`src/rtl/riscv_pkg.sv`:
```
// Shared types for the instruction fetch path: FSM states and the FIFO entry
// that carries a fetched word (or a misalignment fault) with its PC.
package riscv_pkg;
    localparam int PC_W            = 32;
    localparam int INST_WORD_BYTES = 4;

    typedef enum logic [1:0] {IDLE, REQ, WAIT} fetch_state_t;

    typedef struct packed {
        logic            fault;
        logic [PC_W-1:0] pc;
        logic [31:0]     data;
    } fetch_entry_t;

    localparam int ENTRY_W = $bits(fetch_entry_t);
endpackage

```
`src/rtl/fetch_fifo.sv`:
```
// Small synchronous FIFO of fetch entries; head is read straight from storage.
module fetch_fifo
    import riscv_pkg::*;
#(
    parameter  int DEPTH = 2,
    localparam int CW    = $clog2(DEPTH + 1),
    localparam int PW    = (DEPTH > 1) ? $clog2(DEPTH) : 1
) (
    input  logic               clk,
    input  logic               rst,
    input  logic               push_i,
    input  logic               pop_i,
    input  logic               clear_i,
    input  logic [ENTRY_W-1:0] din_i,
    output logic               full_o,
    output logic               empty_o,
    output logic [CW-1:0]      count_o,
    output logic [ENTRY_W-1:0] head_o
);
    fetch_entry_t  mem_q [DEPTH];
    logic [PW-1:0] wr_ptr_q, rd_ptr_q;
    logic [CW-1:0] count_q;
    logic          pop;

    function automatic logic [PW-1:0] ptr_inc(input logic [PW-1:0] p);
        return (p == PW'(DEPTH - 1)) ? '0 : p + 1'b1;
    endfunction

    assign pop     = pop_i && !empty_o;
    assign full_o  = (count_q == CW'(DEPTH));
    assign empty_o = (count_q == '0);
    assign count_o = count_q;
    assign head_o  = mem_q[rd_ptr_q];

    always_ff @(posedge clk) begin
        if (rst) begin
            wr_ptr_q <= '0;
            rd_ptr_q <= '0;
            count_q  <= '0;
            for (int i = 0; i < DEPTH; i++) mem_q[i] <= '0;
        end else if (clear_i) begin
            wr_ptr_q <= '0;
            rd_ptr_q <= '0;
            count_q  <= '0;
        end else begin
            if (push_i) begin
                mem_q[wr_ptr_q] <= fetch_entry_t'(din_i);
                wr_ptr_q        <= ptr_inc(wr_ptr_q);
            end
            if (pop) rd_ptr_q <= ptr_inc(rd_ptr_q);
            if (push_i && !pop)      count_q <= count_q + 1'b1;
            else if (!push_i && pop) count_q <= count_q - 1'b1;
        end
    end
endmodule

```
`src/rtl/riscv_fetch.sv`:
```
// Instruction fetch unit: PC handshake in, single-outstanding memory read,
// buffered instruction words out to the decoder, flush on redirect.
module riscv_fetch
    import riscv_pkg::*;
#(
    parameter int ADDR_SIZE = 32,
    parameter int DEPTH     = 2
) (
    input  logic                 clk,
    input  logic                 rst,
    input  logic                 pc_valid_i,
    input  logic [ADDR_SIZE-1:0] pc_addr_i,
    output logic                 pc_ready_o,
    input  logic                 flush_i,
    output logic                 mem_req_o,
    output logic [ADDR_SIZE-1:0] mem_addr_o,
    input  logic                 mem_gnt_i,
    input  logic                 mem_rvalid_i,
    input  logic [31:0]          mem_rdata_i,
    output logic                 inst_valid_o,
    input  logic                 inst_ready_i,
    output logic [31:0]          inst_data_o,
    output logic [ADDR_SIZE-1:0] inst_pc_o,
    output logic                 inst_fault_o
);
    localparam int CW = $clog2(DEPTH + 1);
    localparam logic [ADDR_SIZE-1:0] ALIGN_MASK = ADDR_SIZE'(INST_WORD_BYTES - 1);

    fetch_state_t         state_q;
    logic                 mem_req_q, drop_q;
    logic [ADDR_SIZE-1:0] mem_addr_q;

    logic                 accept, misaligned, fault_push, resp_push, push, pop;
    logic                 fifo_full, fifo_empty;
    logic [CW-1:0]        fifo_count;
    fetch_entry_t         push_entry, head;
    logic [ENTRY_W-1:0]   head_raw;

    assign misaligned = (pc_addr_i & ALIGN_MASK) != '0;
    assign pc_ready_o = !rst && (state_q == IDLE) && (fifo_count < CW'(DEPTH)) && !flush_i;
    assign accept     = pc_valid_i && pc_ready_o;
    assign fault_push = accept && misaligned;
    // A flush in the response cycle discards the word even before drop_q is set.
    assign resp_push  = (state_q == WAIT) && mem_rvalid_i && !drop_q && !flush_i;
    assign push       = fault_push || resp_push;
    assign pop        = inst_valid_o && inst_ready_i;

    always_comb begin
        push_entry = '0;
        if (fault_push) begin
            push_entry.fault = 1'b1;
            push_entry.pc    = PC_W'(pc_addr_i);
        end else begin
            push_entry.pc    = PC_W'(mem_addr_q);
            push_entry.data  = mem_rdata_i;
        end
    end

    always_ff @(posedge clk) begin
        if (rst) begin
            state_q    <= IDLE;
            mem_req_q  <= 1'b0;
            mem_addr_q <= '0;
            drop_q     <= 1'b0;
        end else begin
            case (state_q)
                IDLE: if (accept && !misaligned) begin
                    state_q    <= REQ;
                    mem_req_q  <= 1'b1;
                    mem_addr_q <= pc_addr_i & ~ALIGN_MASK;
                end
                // The request is never withdrawn; a flush only marks its response dead.
                REQ: begin
                    if (flush_i) drop_q <= 1'b1;
                    if (mem_gnt_i) begin
                        mem_req_q <= 1'b0;
                        state_q   <= WAIT;
                    end
                end
                WAIT: begin
                    if (mem_rvalid_i) begin
                        state_q <= IDLE;
                        drop_q  <= 1'b0;
                    end else if (flush_i) begin
                        drop_q  <= 1'b1;
                    end
                end
                default: state_q <= IDLE;
            endcase
        end
    end

    always_ff @(posedge clk) begin
        if (!rst) assert (!(push && fifo_full && !pop));
    end

    fetch_fifo #(.DEPTH(DEPTH)) u_fifo (
        .clk     (clk),
        .rst     (rst),
        .push_i  (push),
        .pop_i   (pop),
        .clear_i (flush_i),
        .din_i   (push_entry),
        .full_o  (fifo_full),
        .empty_o (fifo_empty),
        .count_o (fifo_count),
        .head_o  (head_raw)
    );

    assign head         = fetch_entry_t'(head_raw);
    assign mem_req_o    = mem_req_q;
    assign mem_addr_o   = mem_addr_q;
    assign inst_valid_o = !fifo_empty;
    assign inst_data_o  = head.data;
    assign inst_pc_o    = ADDR_SIZE'(head.pc);
    assign inst_fault_o = head.fault;
endmodule

```
`config.mk`:
```
export PLATFORM = asap7
export DESIGN_NAME = riscv_fetch
export DESIGN_NICKNAME = d
export VERILOG_FILES = /design/src/rtl/riscv_pkg.sv /design/src/rtl/fetch_fifo.sv /design/src/rtl/riscv_fetch.sv
export SDC_FILE = /design/constraint.sdc
export NUM_CORES = 1
export LEC_CHECK = 0
export ABC_AREA = 1
export BUFFER_PORTS_ARGS = -buffer_cell BUFx4_ASAP7_75t_R
export CORE_ASPECT_RATIO = 0.6
export CORE_MARGIN = 2.5
export CORE_UTILIZATION = 53
export CORNER = BC
export CTS_BUF_LIST = BUFx8_ASAP7_75t_R
export DETAILED_ROUTE_END_ITERATION = 7
export PLACE_DENSITY = 0.8
export SLEW_MARGIN = 10
export SYNTH_ARGS = -nofsm -noshare
export SYNTH_HDL_FRONTEND = slang
export SYNTH_SLANG_ARGS = --single-unit
```
`constraint.sdc`:
```
# times in ps, capacitances in fF
create_clock -name clk -period 200 [get_ports clk]
set_input_delay 10 -clock clk [delete_from_list [all_inputs] [get_ports clk]]
set_output_delay 10 -clock clk [all_outputs]
set_load 0.5 [all_outputs]
```
==> results.md, run 1 <==
- Largest net degree at the start of global routing: 35
- Clock Path Buffers: 2
- Tmin final: 210 ps
- DIE AREA: 428 µm²
- Status: finished, violations left
- Clock share of power: 34.1%
- Worst-path clk slew: 15 ps
- H-tree depth: 4
- Gr ovfl total: 0
- Pleak: 139 nW
- Non-filler cells, final: 1,457
- Final clock skew: 4.31 ps
- Count of final max-slew check failures: 0
- Final Setup Violations: 170
- Row cnt: 43
- Placed Area: 152 µm²
- #FFs+latches synth: 169
- Post-DR wirelength/cell: 2.28 µm
- Startpoint types: flip-flop
- Ports: 171
- Dpl cells: 1,295
- Root Driver: BUFx8
- Crit share post-route: 105%
- Post-detail-place hpwl: 2190 µm
- Max Cap Viol: 0
- Layout cell share with drive strength beyond 1: 49.2%
- PortBufs: 168
- Final setup TNS: -788 ps
- CTS tree: built
- Sequential share of power: 48.2%
- Die Span Y: 17.1 µm
- Area grow syn2layout: 38.6%
- First-pass GRT wire length: 4840 µm
- Synth Instances: 1,003
- Clk Latency, worst-skew pair: 50 ps
- Worst-Margin Slew: 85.5 ps
- Pwr Density: 15,200 nW/µm²
- Drt drc: 0
- Critical path class: reg -> reg
- Worst Path Arrival: 247 ps
- Int Pwr: 2.00 mW
- F_max: 4.76 GHz
- Initial drt markers: 128
- Final Hold Vio Count: 0
- Unrepaired setup endpoints after global routing: yes
- Library cells used by synthesis: 27
- Routability-driven placement congestion ratio: 0.533
- Setup WS pre-CTS: -12.8 ps
- Vias after detailed routing: 9,717
- Post-Syn Area: 128 µm²
- Crit-path max FO: 6
- Most common cell after layout, fill and taps aside: INVx1
- Post-route core utilization: 76.6%
- Net switching power: 0.716 mW
- Hold crit path type: in -> reg
- Sw Share: 26.4%
- Mean Syn Cell Area: 0.128 µm²
- Cts bufs inserted: 17
- Tot Pwr: 2.71 mW
- Die W: 25.1 µm
- DR pass1 iterations: 3
- Vias in the first global route: 8,879
- Nets: 1,430
- Slew HR: 73.3%
- Sequential share of the synthesized area: 38.4%
- Worst path required time: 236 ps
- Crit. End Element: flip-flop
- Antenna Cells: 0
- Final setup margin: -10.3 ps
- Peak supply drop: 8.52 mV
- Final WL: 3330 µm
- Yosys warns: 1
- Via density: 6.67
- GRT Util Overall: 8.86%
- Hold WS: 2.18 ps
- Failing checks: setup timing
- Initial Util: 55.2%
- Remaining antenna violation count: 0
- CTS sink cnt: 169
- Design Area, Final: 178 µm²
- Comb pwr share: 17.7%
- Core Box Area: 233 µm²
- Most frequent cells in the layout: 172 x INVx1, 167 x DFFHQNx1, 151 x BUFx4
## state kept, by name, indices dropped and copies added (netlist names), named ones only
signal and flops:
u_fifo.mem_q 130, u_fifo.rd_ptr_q 1, u_fifo.wr_ptr_q 1, u_fifo.count_o 2, mem_req_o 1, state_q 2
drop_q 1, mem_addr_o 30
## final timing paths
path,startpoint,end,slack (ps),cells after the start
max,state_q[1]$_SDFFE_PP0P_,u_fifo.mem_q[1][18]$_SDFFCE_PN0P_,-10,10
min reg2reg,u_fifo.mem_q[1][13]$_SDFFCE_PN0P_,u_fifo.mem_q[1][13]$_SDFFCE_PN0P_,36,1
max reg2reg,state_q[1]$_SDFFE_PP0P_,u_fifo.mem_q[1][18]$_SDFFCE_PN0P_,-10,10
min,pc_addr_i[1],u_fifo.mem_q[0][33]$_SDFFCE_PN0P_,2,5
## layer usage
metal / part of all wire (%) / GRT usage [%] / vias to the layer above / wire length (µm)
M1: - / - / 3795 / -
M2: 36 / 19.6 / 5180 / 1210
M3: 47 / 17.0 / 609 / 1550
M4: 12 / 3.56 / 133 / 397
M5: 4.8 / 2.99 / 0 / 161
M6: 0 / 0 / 0 / 0
M7: 0 / 0 / - / 0
## power groups by stage
stage                     clock network (mW)  logic [mW]  registers (mW)
after detailed placement                   0       0.379            1.35
after CTS                              0.925       0.449            1.31
after global placement                     0       0.377            1.35
after global routing                   0.965       0.498            1.31
after floorplan                            0       0.244            1.35
final                                  0.924       0.480            1.31
## cells in the mapped netlist (all sizes together)
cell type  number  area share, %
NAND2         262             22
INV           175            6.0
DFFHQN        169             38
NOR2           82            5.8
BUF            67            5.6
AO21           65            4.4
OAI22          65            7.4
OA21           64            5.1
OAI21          34            3.1
AND3            6           0.41
AOI21           3           0.27
NAND3           3           0.58
AND2            2           0.18
OR3             2           0.14
NOR3            1           0.12
TIELO           1          0.034
XNOR2           1           0.12
XOR2            1           0.12
## worst max-delay path, cell delays in order (launching register included)
cell and delay [ps]:
DFFHQNx2 52, INVx2 11, AND3x4 21, NAND2x2 8
OAI21x1 10, BUFx6f 17, NAND2x2 10, BUFx6f 20
BUFx6f 17, BUFx12f 16, OAI22x1 10
## repair_timing
action / 4_1_cts / 5_1_grt
setup buffers: 12 / 11
hold endpoints to repair: 160 / 0
pin swaps: 36 / 34
gates cloned: 10 / 15
endpoints found under the setup margin: 202 / 221
hold buffers: 84 / 0
resized for setup: 77 / 120
## logic make-up (layout without fill, tap and decap cells)
| family | after synthesis | after routing | share of synthesized area [%] |
|---|---|---|---|
| DFF | 169 | 169 | 38.4 |
| AOI/OAI and AO/OA | 231 | 231 | 20.2 |
| xor gates and xnor gates | 2 | 2 | 0.250 |
| other | 1 | 2 | 0.0340 |
| and+or+nand+nor | 358 | 360 | 29.5 |
| buffers and inverters | 242 | 607 | 11.6 |
## layout make-up
| class | instances | area (µm²) |
|---|---|---|
| flip-flops and latches | 169 | 49.3 |
| tie cells | 2 | 0.0875 |
| well taps | 86 | 2.51 |
| repair buffers | 401 | 45.9 |
| multi-input cells | 593 | 68.4 |
| clock buffers | 19 | 3.32 |
| fillers | 1026 | 54.5 |
| inverters | 175 | 7.77 |
| clock inverters | 12 | 0.744 |
Power figures use the tool's default switching activity.
==> inputs of run 2 (changes only) <==
Settings changed: ABC_AREA 1 to 0, CORE_UTILIZATION 53 to 40, CTS_CLUSTER_DIAMETER from default to 5, PLACE_DENSITY 0.8 to default.
==> run 2 against run 1 <==
Compared with the run above: the run still ends with setup timing unresolved; final cell count fell by 1.2%; non-clock buffer count shrank 27; critical path depth down 5; core utilization fell by 23 points; count of clock-buffer cells in the layout grew 4; largest power group unchanged.
==> results.md, run 2 <==
- Final setup margin: -26.9 ps (-16.6 ps)
- F_max: 4.41 GHz (-7.3%)
- Max reg flops: 130 (unchanged)
- Post-Syn Area: 129 µm² (+0.38%)
- Post-route core utilization: 53.4% (-23 points)
- Top delay family on crit path: buffers and inverters
- Remaining antenna violation count: 0 (unchanged)
- Mean Syn Cell Area: 0.124 µm² (-3.0%)
- CP endpoint: inst_pc_o[17]
- Slowest cell on the critical path: DFFHQNx3
- Most common cell after layout, fill and taps aside: INVx1
- Final clock skew: 3.90 ps (-0.410 ps)
- Worst r2r src: state_q[0]$_SDFFE_PP0P_
- Die W: 28.2 µm (+12%)
- Sequential share of the synthesized area: 38.2% (-0.14 points)
- Pleak: 120 nW (-14%)
- Area grow syn2layout: 29.1%
- Largest register by flop count: u_fifo.mem_q
- Die Span Y: 18.9 µm (+11%)
- Async S/R FF share, synth: 0% (unchanged)
- Startpoint types: flip-flop
- Crit. End Element: output port
- DIE AREA: 533 µm² (+24%)
- Synth Instances: 1,038 (+3.5%)
- Vias in the first global route: 9,480 (+6.8%)
- Non-filler cells, final: 1,439 (-1.2%)
- Slew HR: 48.9% (-24 points)
- Comb pwr share: 13.4% (-4.3 points)
- Worst path bufs/invs: 3 (-2)
- Cts bufs inserted: 17 (unchanged)
- Failing checks: setup timing
- CTS sink cnt: 169 (unchanged)
- Hold crit path type: in -> reg
- Status: finished, violations left
- Row cnt: 50 (+16%)
- Post-detail-place hpwl: 2390 µm (+9.1%)
- Sequential share of power: 49.0% (+0.8 points)
- Most frequent cells in the layout: 204 x INVx1, 168 x DFFHQNx1, 154 x BUFx4
- Via density: 7.30 (+9.4%)
- Worst-Margin Slew: 163 ps (+78.0 ps)
- #FFs+latches synth: 169 (unchanged)
- Clock share of power: 37.5% (+3.4 points)
- Clk Latency, worst-skew pair: 51 ps (about the same)
- Worst-path clk slew: 15 ps (about the same)
- FF-to-FF path depth: 6 (-4)
- DR pass1 iterations: 4 (+1)
- Tmin final: 227 ps (+16.6 ps)
- Routability-driven placement congestion ratio: 0.545 (+2.3%)
- FF-to-FF End: u_fifo.mem_q[1][17]$_SDFFCE_PN0P_
- Worst path required time: 190 ps (-46 ps)
- Synth top area share: 38.2% (-0.14 points)
- Final Hold Vio Count: 0 (unchanged)
- Hold WS: 4.18 ps (+2.00 ps)
- Yosys warns: 1 (unchanged)
- Core Box Area: 312 µm² (+34%)
- GRT Util Overall: 7.99% (-0.87 points)
- Critical path class: reg -> out
- Nets: 1,399 (-2.2%)
- Post-DR wirelength/cell: 2.49 µm (+9.0%)
- Worst path depth: 5 (-5)
- Sw Share: 24.3% (-2.1 points)
- Final WL: 3580 µm (+7.7%)
- Final Setup Violations: 62 (-64%)
- Most common cell in the netlist: INVx1
- Setup WS pre-CTS: 5.64 ps (+18.4 ps)
- H-tree depth: 4 (unchanged)
- Most common library cells after synthesis: 204 x INVx1, 169 x DFFHQNx1, 104 x OA21x2
- Yosys top cell by area: DFFHQNx1
- Dpl cells: 1,257 (-2.9%)
- Unrepaired setup endpoints after global routing: yes
- Library cells used by synthesis: 32 (+19%)
- First-pass GRT wire length: 5380 µm (+11%)
- Drt drc: 0 (unchanged)
- Clock Path Buffers: 2 (unchanged)
- Antenna Cells: 0 (unchanged)
- Vias after detailed routing: 10,500 (+8.1%)
- Fillcell total: 1,624 (+58%)
- Pwr Density: 16,100 nW/µm² (+5.7%)
- Peak supply drop: 6.76 mV (-21%)
- CTS tree: built
- Crit share post-route: 113% (+8.3 points)
- Layout cell share with drive strength beyond 1: 47.3% (-2.0 points)
- Initial drt markers: 267 (+110%)
- Ranking of synthesized cells by area: DFFHQNx1 38%, OA21x2 8.2%, INVx1 6.9%
- Count of final max-slew check failures: 0 (unchanged)
- Int Pwr: 2.03 mW (+1.7%)
- Slowest stage delay, CP: 50 ps (-2 ps)
- Crit-path max FO: 34 (+28)
- R2R setup slack: 4 ps (+14 ps)
- Gr ovfl total: 0 (unchanged)
- Ports: 171 (unchanged)
- Root Driver: BUFx8
- Worst Path Arrival: 217 ps (-30 ps)
- Net switching power: 0.650 mW (-9.2%)
- Initial Util: 41.3% (-14 points)
- Max Cap Viol: 0 (unchanged)
- PortBufs: 168 (unchanged)
- Post-synth top flop: DFFHQNx1
- Critical path, cell by cell: BUFx3, BUFx12f, NAND2x2, OA21x2, BUFx4
- Largest net degree at the start of global routing: 53 (+51%)
==> run 2: how the worst min path moves through the flow <==
stage               startpoint                           endpoint  slack, ps  cells past startpoint
6_report       mem_rdata_i[19]  u_fifo.mem_q[0][19]$_SDFFCE_PN0P_          4                      4
5_1_grt         mem_rdata_i[1]   u_fifo.mem_q[0][1]$_SDFFCE_PN0P_        0.8                      4
4_1_cts           inst_ready_i                          flip-flop        0.5                      4
3_5_place_dp    mem_rdata_i[4]   u_fifo.mem_q[0][4]$_SDFFCE_PN0P_         33                      2
3_3_place_gp   mem_rdata_i[19]  u_fifo.mem_q[0][19]$_SDFFCE_PN0P_         33                      2
2_1_floorplan   mem_rdata_i[0]   u_fifo.mem_q[0][0]$_SDFFCE_PN0P_         15                      1
==> run 2: cells by family after synthesis <==
logic type | synth area share, %
AO/OA/AOI/OAI | 30.2
buffers and inverters | 13.5
AND/OR/NAND/NOR | 18.1
flip-flops | 38.2
other | 0.0339
==> run 2: area by class of cell <==
class / count / area (µm²) / area share [%]
Timing Repair Buffer: 374 / 37.2 / 22.3
Multi-Input combinational cell: 560 / 63.6 / 38.2
Inverter: 204 / 8.92 / 5.36
Clock inverter: 7 / 0.496 / 0.298
Tap cell: 100 / 2.92 / 1.75
Sequential cell: 169 / 49.3 / 29.6
Tie cell: 2 / 0.0875 / 0.0525
Clock buffer: 23 / 4.02 / 2.42
==> run 2: power groups by stage <==
stage / clock [mW] / sequential (mW) / combinational [mW]
2_1_floorplan: 0 / 1.35 / 0.181
3_3_place_gp: 0 / 1.36 / 0.294
3_5_place_dp: 0 / 1.36 / 0.294
4_1_cts: 1.02 / 1.31 / 0.358
5_1_grt: 1.06 / 1.31 / 0.377
6_report: 1.01 / 1.31 / 0.360
==> run 2: through the flow <==
step	cell area [µm²]	setup TNS, ps	total power, mW
after floorplan	129	0	1.54
after global placement	147	0	1.65
after detailed placement	147	0	1.65
after CTS	165	-419	2.69
after global routing	167	-1228	2.75
final	167	-753	2.68
==> run 2: layer usage <==
metal	vias up	track usage (%)	wire [µm]
M7	-	0	0
M1	4120	-	-
M4	137	3.26	402
M5	0	2.63	168
M3	657	14.2	1550
M6	0	0	0
M2	5586	19.1	1460
==> run 2: timing repair <==
action                                  in CTS  in global routing
hold buffers                               134                  0
hold endpoints to repair                   110                  0
pin swaps                                    0                  6
gates resized for setup                     35                 39
endpoints found under the setup margin      63                 61
cloned                                       6                  1
setup buffers                                8                  4
==> run 2: worst min-delay path: cells and delay by family <==
family                 cells  cell delay [ps]
AO/OA/AOI/OAI              1               16
buffers and inverters      3               40
==> inputs of run 3 (changes only) <==
Settings changed: CORE_ASPECT_RATIO 0.6 to 1.5, TNS_END_PERCENT from default to 50.
==> run 3 against run 2 <==
Compared with the run above: hold slack improved by 1.3 ps; first-iteration DRC count decreased by 21%; highest routed layer unchanged; core utilization decreased by 0.44 points; clock power decreased by 11%; the flow still finishes with violations (setup timing); final area increased by 0.11%; total power decreased by 3.9%; critical path depth unchanged; clock skew decreased by 0.56 ps.
==> results.md, run 3 (same netlist as run 2, synthesis figures left out) <==
- Clock share of power: 35.1% (-2.4 points)
- Area grow syn2layout: 29.3%
- Worst path bufs/invs: 3 (unchanged)
- Slowest stage delay, CP: 55 ps (+5 ps)
- GR peak layer: M2
- Initial drt markers: 211 (-21%)
- H-tree depth: 4 (unchanged)
- Placed Area: 148 µm² (+0.52%)
- CTS tree: built
- Routability-driven placement congestion ratio: 0.546 (+0.15%)
- Final Hold Vio Count: 0 (unchanged)
- Combined area of the multi-input logic cells: 63.5 µm² (-0.18%)
- Worst-path clk slew: 14 ps (about the same)
- F_max: 4.90 GHz (+11%)
- Crit share post-route: 102% (-11 points)
- Sequential share of power: 51.1% (+2.1 points)
- M3 Resource Use GR: 15.6% (+1.4 points)
- M2 Use GR: 16.4% (-2.6 points)
- Tot Pwr: 2.58 mW (-3.9%)
- Clk Latency, worst-skew pair: 49 ps (-2 ps)
- Critical path class: reg -> out
- GRT Util Overall: 7.75% (-0.24 points)
- Critical path, cell by cell: BUFx6f, BUFx16f, NAND2x1, OA21x2, BUFx4
- FF-to-FF End: u_fifo.mem_q[0][47]$_SDFFCE_PN0P_
- Top delay family on crit path: flip-flops
- Pwr Density: 15,400 nW/µm² (-4.0%)
- Max reg flops: 130 (unchanged)
- Fillcell total: 1,684 (+3.7%)
- Hold_sp: mem_rdata_i[13]
- FF-to-FF path depth: 5 (-1)
- Peak supply drop: 6.36 mV (-5.9%)
- Nets: 1,389 (-0.71%)
- Root Driver: BUFx8
- Non-filler cells, final: 1,491 (+3.6%)
- Clock Path Buffers: 2 (unchanged)
- Reg area: 49.3 µm² (about the same)
- Most common cell after layout, fill and taps aside: INVx1
- Core Box Area: 315 µm² (+0.93%)
- Pleak: 118 nW (-1.8%)
- Status: finished, violations left
- GR Layer Usage M4: 3.34% (+0.081 points)
- Via density: 6.84 (-6.3%)
- Tmin final: 204 ps (-22.7 ps)
- Hold crit path type: in -> reg
- Crit. End Element: output port
- Net switching power: 0.647 mW (-0.46%)
- Antenna Cells: 0 (unchanged)
- Final setup TNS: -49.9 ps (+703 ps)
- Remaining antenna violation count: 0 (unchanged)
- Final WL: 3570 µm (-0.39%)
- Int Pwr: 1.93 mW (-5.0%)
- Die W: 19.7 µm (-30%)
- Gr ovfl total: 0 (unchanged)
- Worst path required time: 190 ps (about the same)
- Startpoint types: flip-flop
- Worst Hold End: u_fifo.mem_q[0][13]$_SDFFCE_PN0P_
- Cts bufs inserted: 17 (unchanged)
- Max Cap Viol: 0 (unchanged)
- Largest net degree at the start of global routing: 52 (-1.9%)
- Slew HR: 73.8% (+25 points)
- Sw Share: 25.1% (+0.87 points)
- Post-DR wirelength/cell: 2.39 µm (-3.9%)
- Worst r2r src: state_q[1]$_SDFFE_PP0P_
- DR pass1 iterations: 6 (+2)
- Row cnt: 80 (+60%)
- Final clock skew: 3.34 ps (-0.565 ps)
- Post-detail-place hpwl: 2360 µm (-1.1%)
- Ports: 171 (unchanged)
- Vias after detailed routing: 10,200 (-2.9%)
- Worst-Margin Slew: 83.7 ps (-79.7 ps)
- Hold WS: 5.48 ps (+1.30 ps)
- Cells on Worst Hold Path: 4 (unchanged)
- Drt drc: 0 (unchanged)
- Final setup margin: -4.15 ps (+22.7 ps)
- Largest register by flop count: u_fifo.mem_q
- Post-route core utilization: 52.9% (-0.44 points)
- CTS sink cnt: 169 (unchanged)
- R2R setup slack: 1 ps (-3 ps)
- Setup WS pre-CTS: -1.61 ps (-7.26 ps)
- Dpl cells: 1,311 (+4.3%)
- Most frequent cells in the layout: 210 x INVx1, 166 x DFFHQNx1, 155 x BUFx4
- Failing checks: setup timing
- PortBufs: 168 (unchanged)
- Unrepaired setup endpoints after global routing: yes
- Crit-path max FO: 6 (-82%)
- First-pass GRT wire length: 5250 µm (-2.4%)
- Count of final max-slew check failures: 0 (unchanged)
- Final Setup Violations: 35 (-44%)
- DIE AREA: 531 µm² (-0.41%)
- Worst Path Arrival: 194 ps (-23 ps)
- Comb pwr share: 13.9% (+0.5 points)
- Initial Util: 40.9% (-0.38 points)
- Layout cell share with drive strength beyond 1: 46.5% (-0.77 points)
- Die Span Y: 27.0 µm (+43%)
- Slowest cell on the critical path: DFFHQNx3
- Design Area, Final: 167 µm² (+0.11%)
- Vias in the first global route: 9,383 (-1.0%)
[run 3: cell count changes in the layout (fill, tap and decap cells not counted), sizes merged]
cell,change
INV,+7
BUF,-15
[run 3: layer usage]
layer | vias to the layer above | wire length, µm
M7 | - | 0
M6 | 0 | 0
M5 | 0 | 105
M4 | 77 | 396
M3 | 538 | 1700
M2 | 5475 | 1360
M1 | 4102 | -
[run 3: worst max path at each step]
stage                       startpoint                                 to  slack, ps  cells after the start
6_report                     flip-flop                      inst_pc_o[19]         -4                      5
5_1_grt                      flip-flop                       inst_pc_o[0]        -11                      5
4_1_cts                      flip-flop                      inst_pc_o[12]         -4                      5
3_5_place_dp   state_q[1]$_SDFFE_PP0P_  u_fifo.mem_q[0][49]$_SDFFCE_PN0P_         -2                      5
3_3_place_gp   state_q[1]$_SDFFE_PP0P_  u_fifo.mem_q[0][29]$_SDFFCE_PN0P_          1                      5
2_1_floorplan  state_q[1]$_SDFFE_PP0P_  u_fifo.mem_q[0][16]$_SDFFCE_PN0P_          4                      6
[run 3: worst register-to-register path, stage by stage, from the launching register on]
cell	delay, ps
DFFHQNx2	51
AND4x2	36
AND4x1	28
AOI211x1	16
BUFx6f	26
AO32x1	39
[run 3: area by class of cell]
| type | instances | share of cell area (%) |
|---|---|---|
| Clock buffer | 18 | 1.89 |
| Clock inverter | 14 | 0.499 |
| Inverter | 204 | 5.35 |
| Multi-Input combinational cell | 560 | 38.1 |
| Sequential cell | 169 | 29.6 |
| Tap cell | 160 | 2.80 |
| Tie cell | 2 | 0.0525 |
| Timing Repair Buffer | 364 | 21.7 |
[run 3: what timing repair did]
item | 4_1_cts | 5_1_grt
hold buffers | 134 | 0
setup buffers | 3 | 0
gates resized for setup | 32 | 49
endpoints found under the setup margin | 62 | 95
pin swaps | 0 | 6
gates cloned | 4 | 7
hold endpoints to repair | 115 | 0
[run 3: power groups by stage]
stage / clock (mW) / combinational (mW) / sequential (mW)
2_1_floorplan: 0 / 0.181 / 1.35
3_5_place_dp: 0 / 0.293 / 1.36
6_report: 0.903 / 0.357 / 1.32
5_1_grt: 0.953 / 0.373 / 1.31
3_3_place_gp: 0 / 0.293 / 1.36
4_1_cts: 0.916 / 0.355 / 1.31
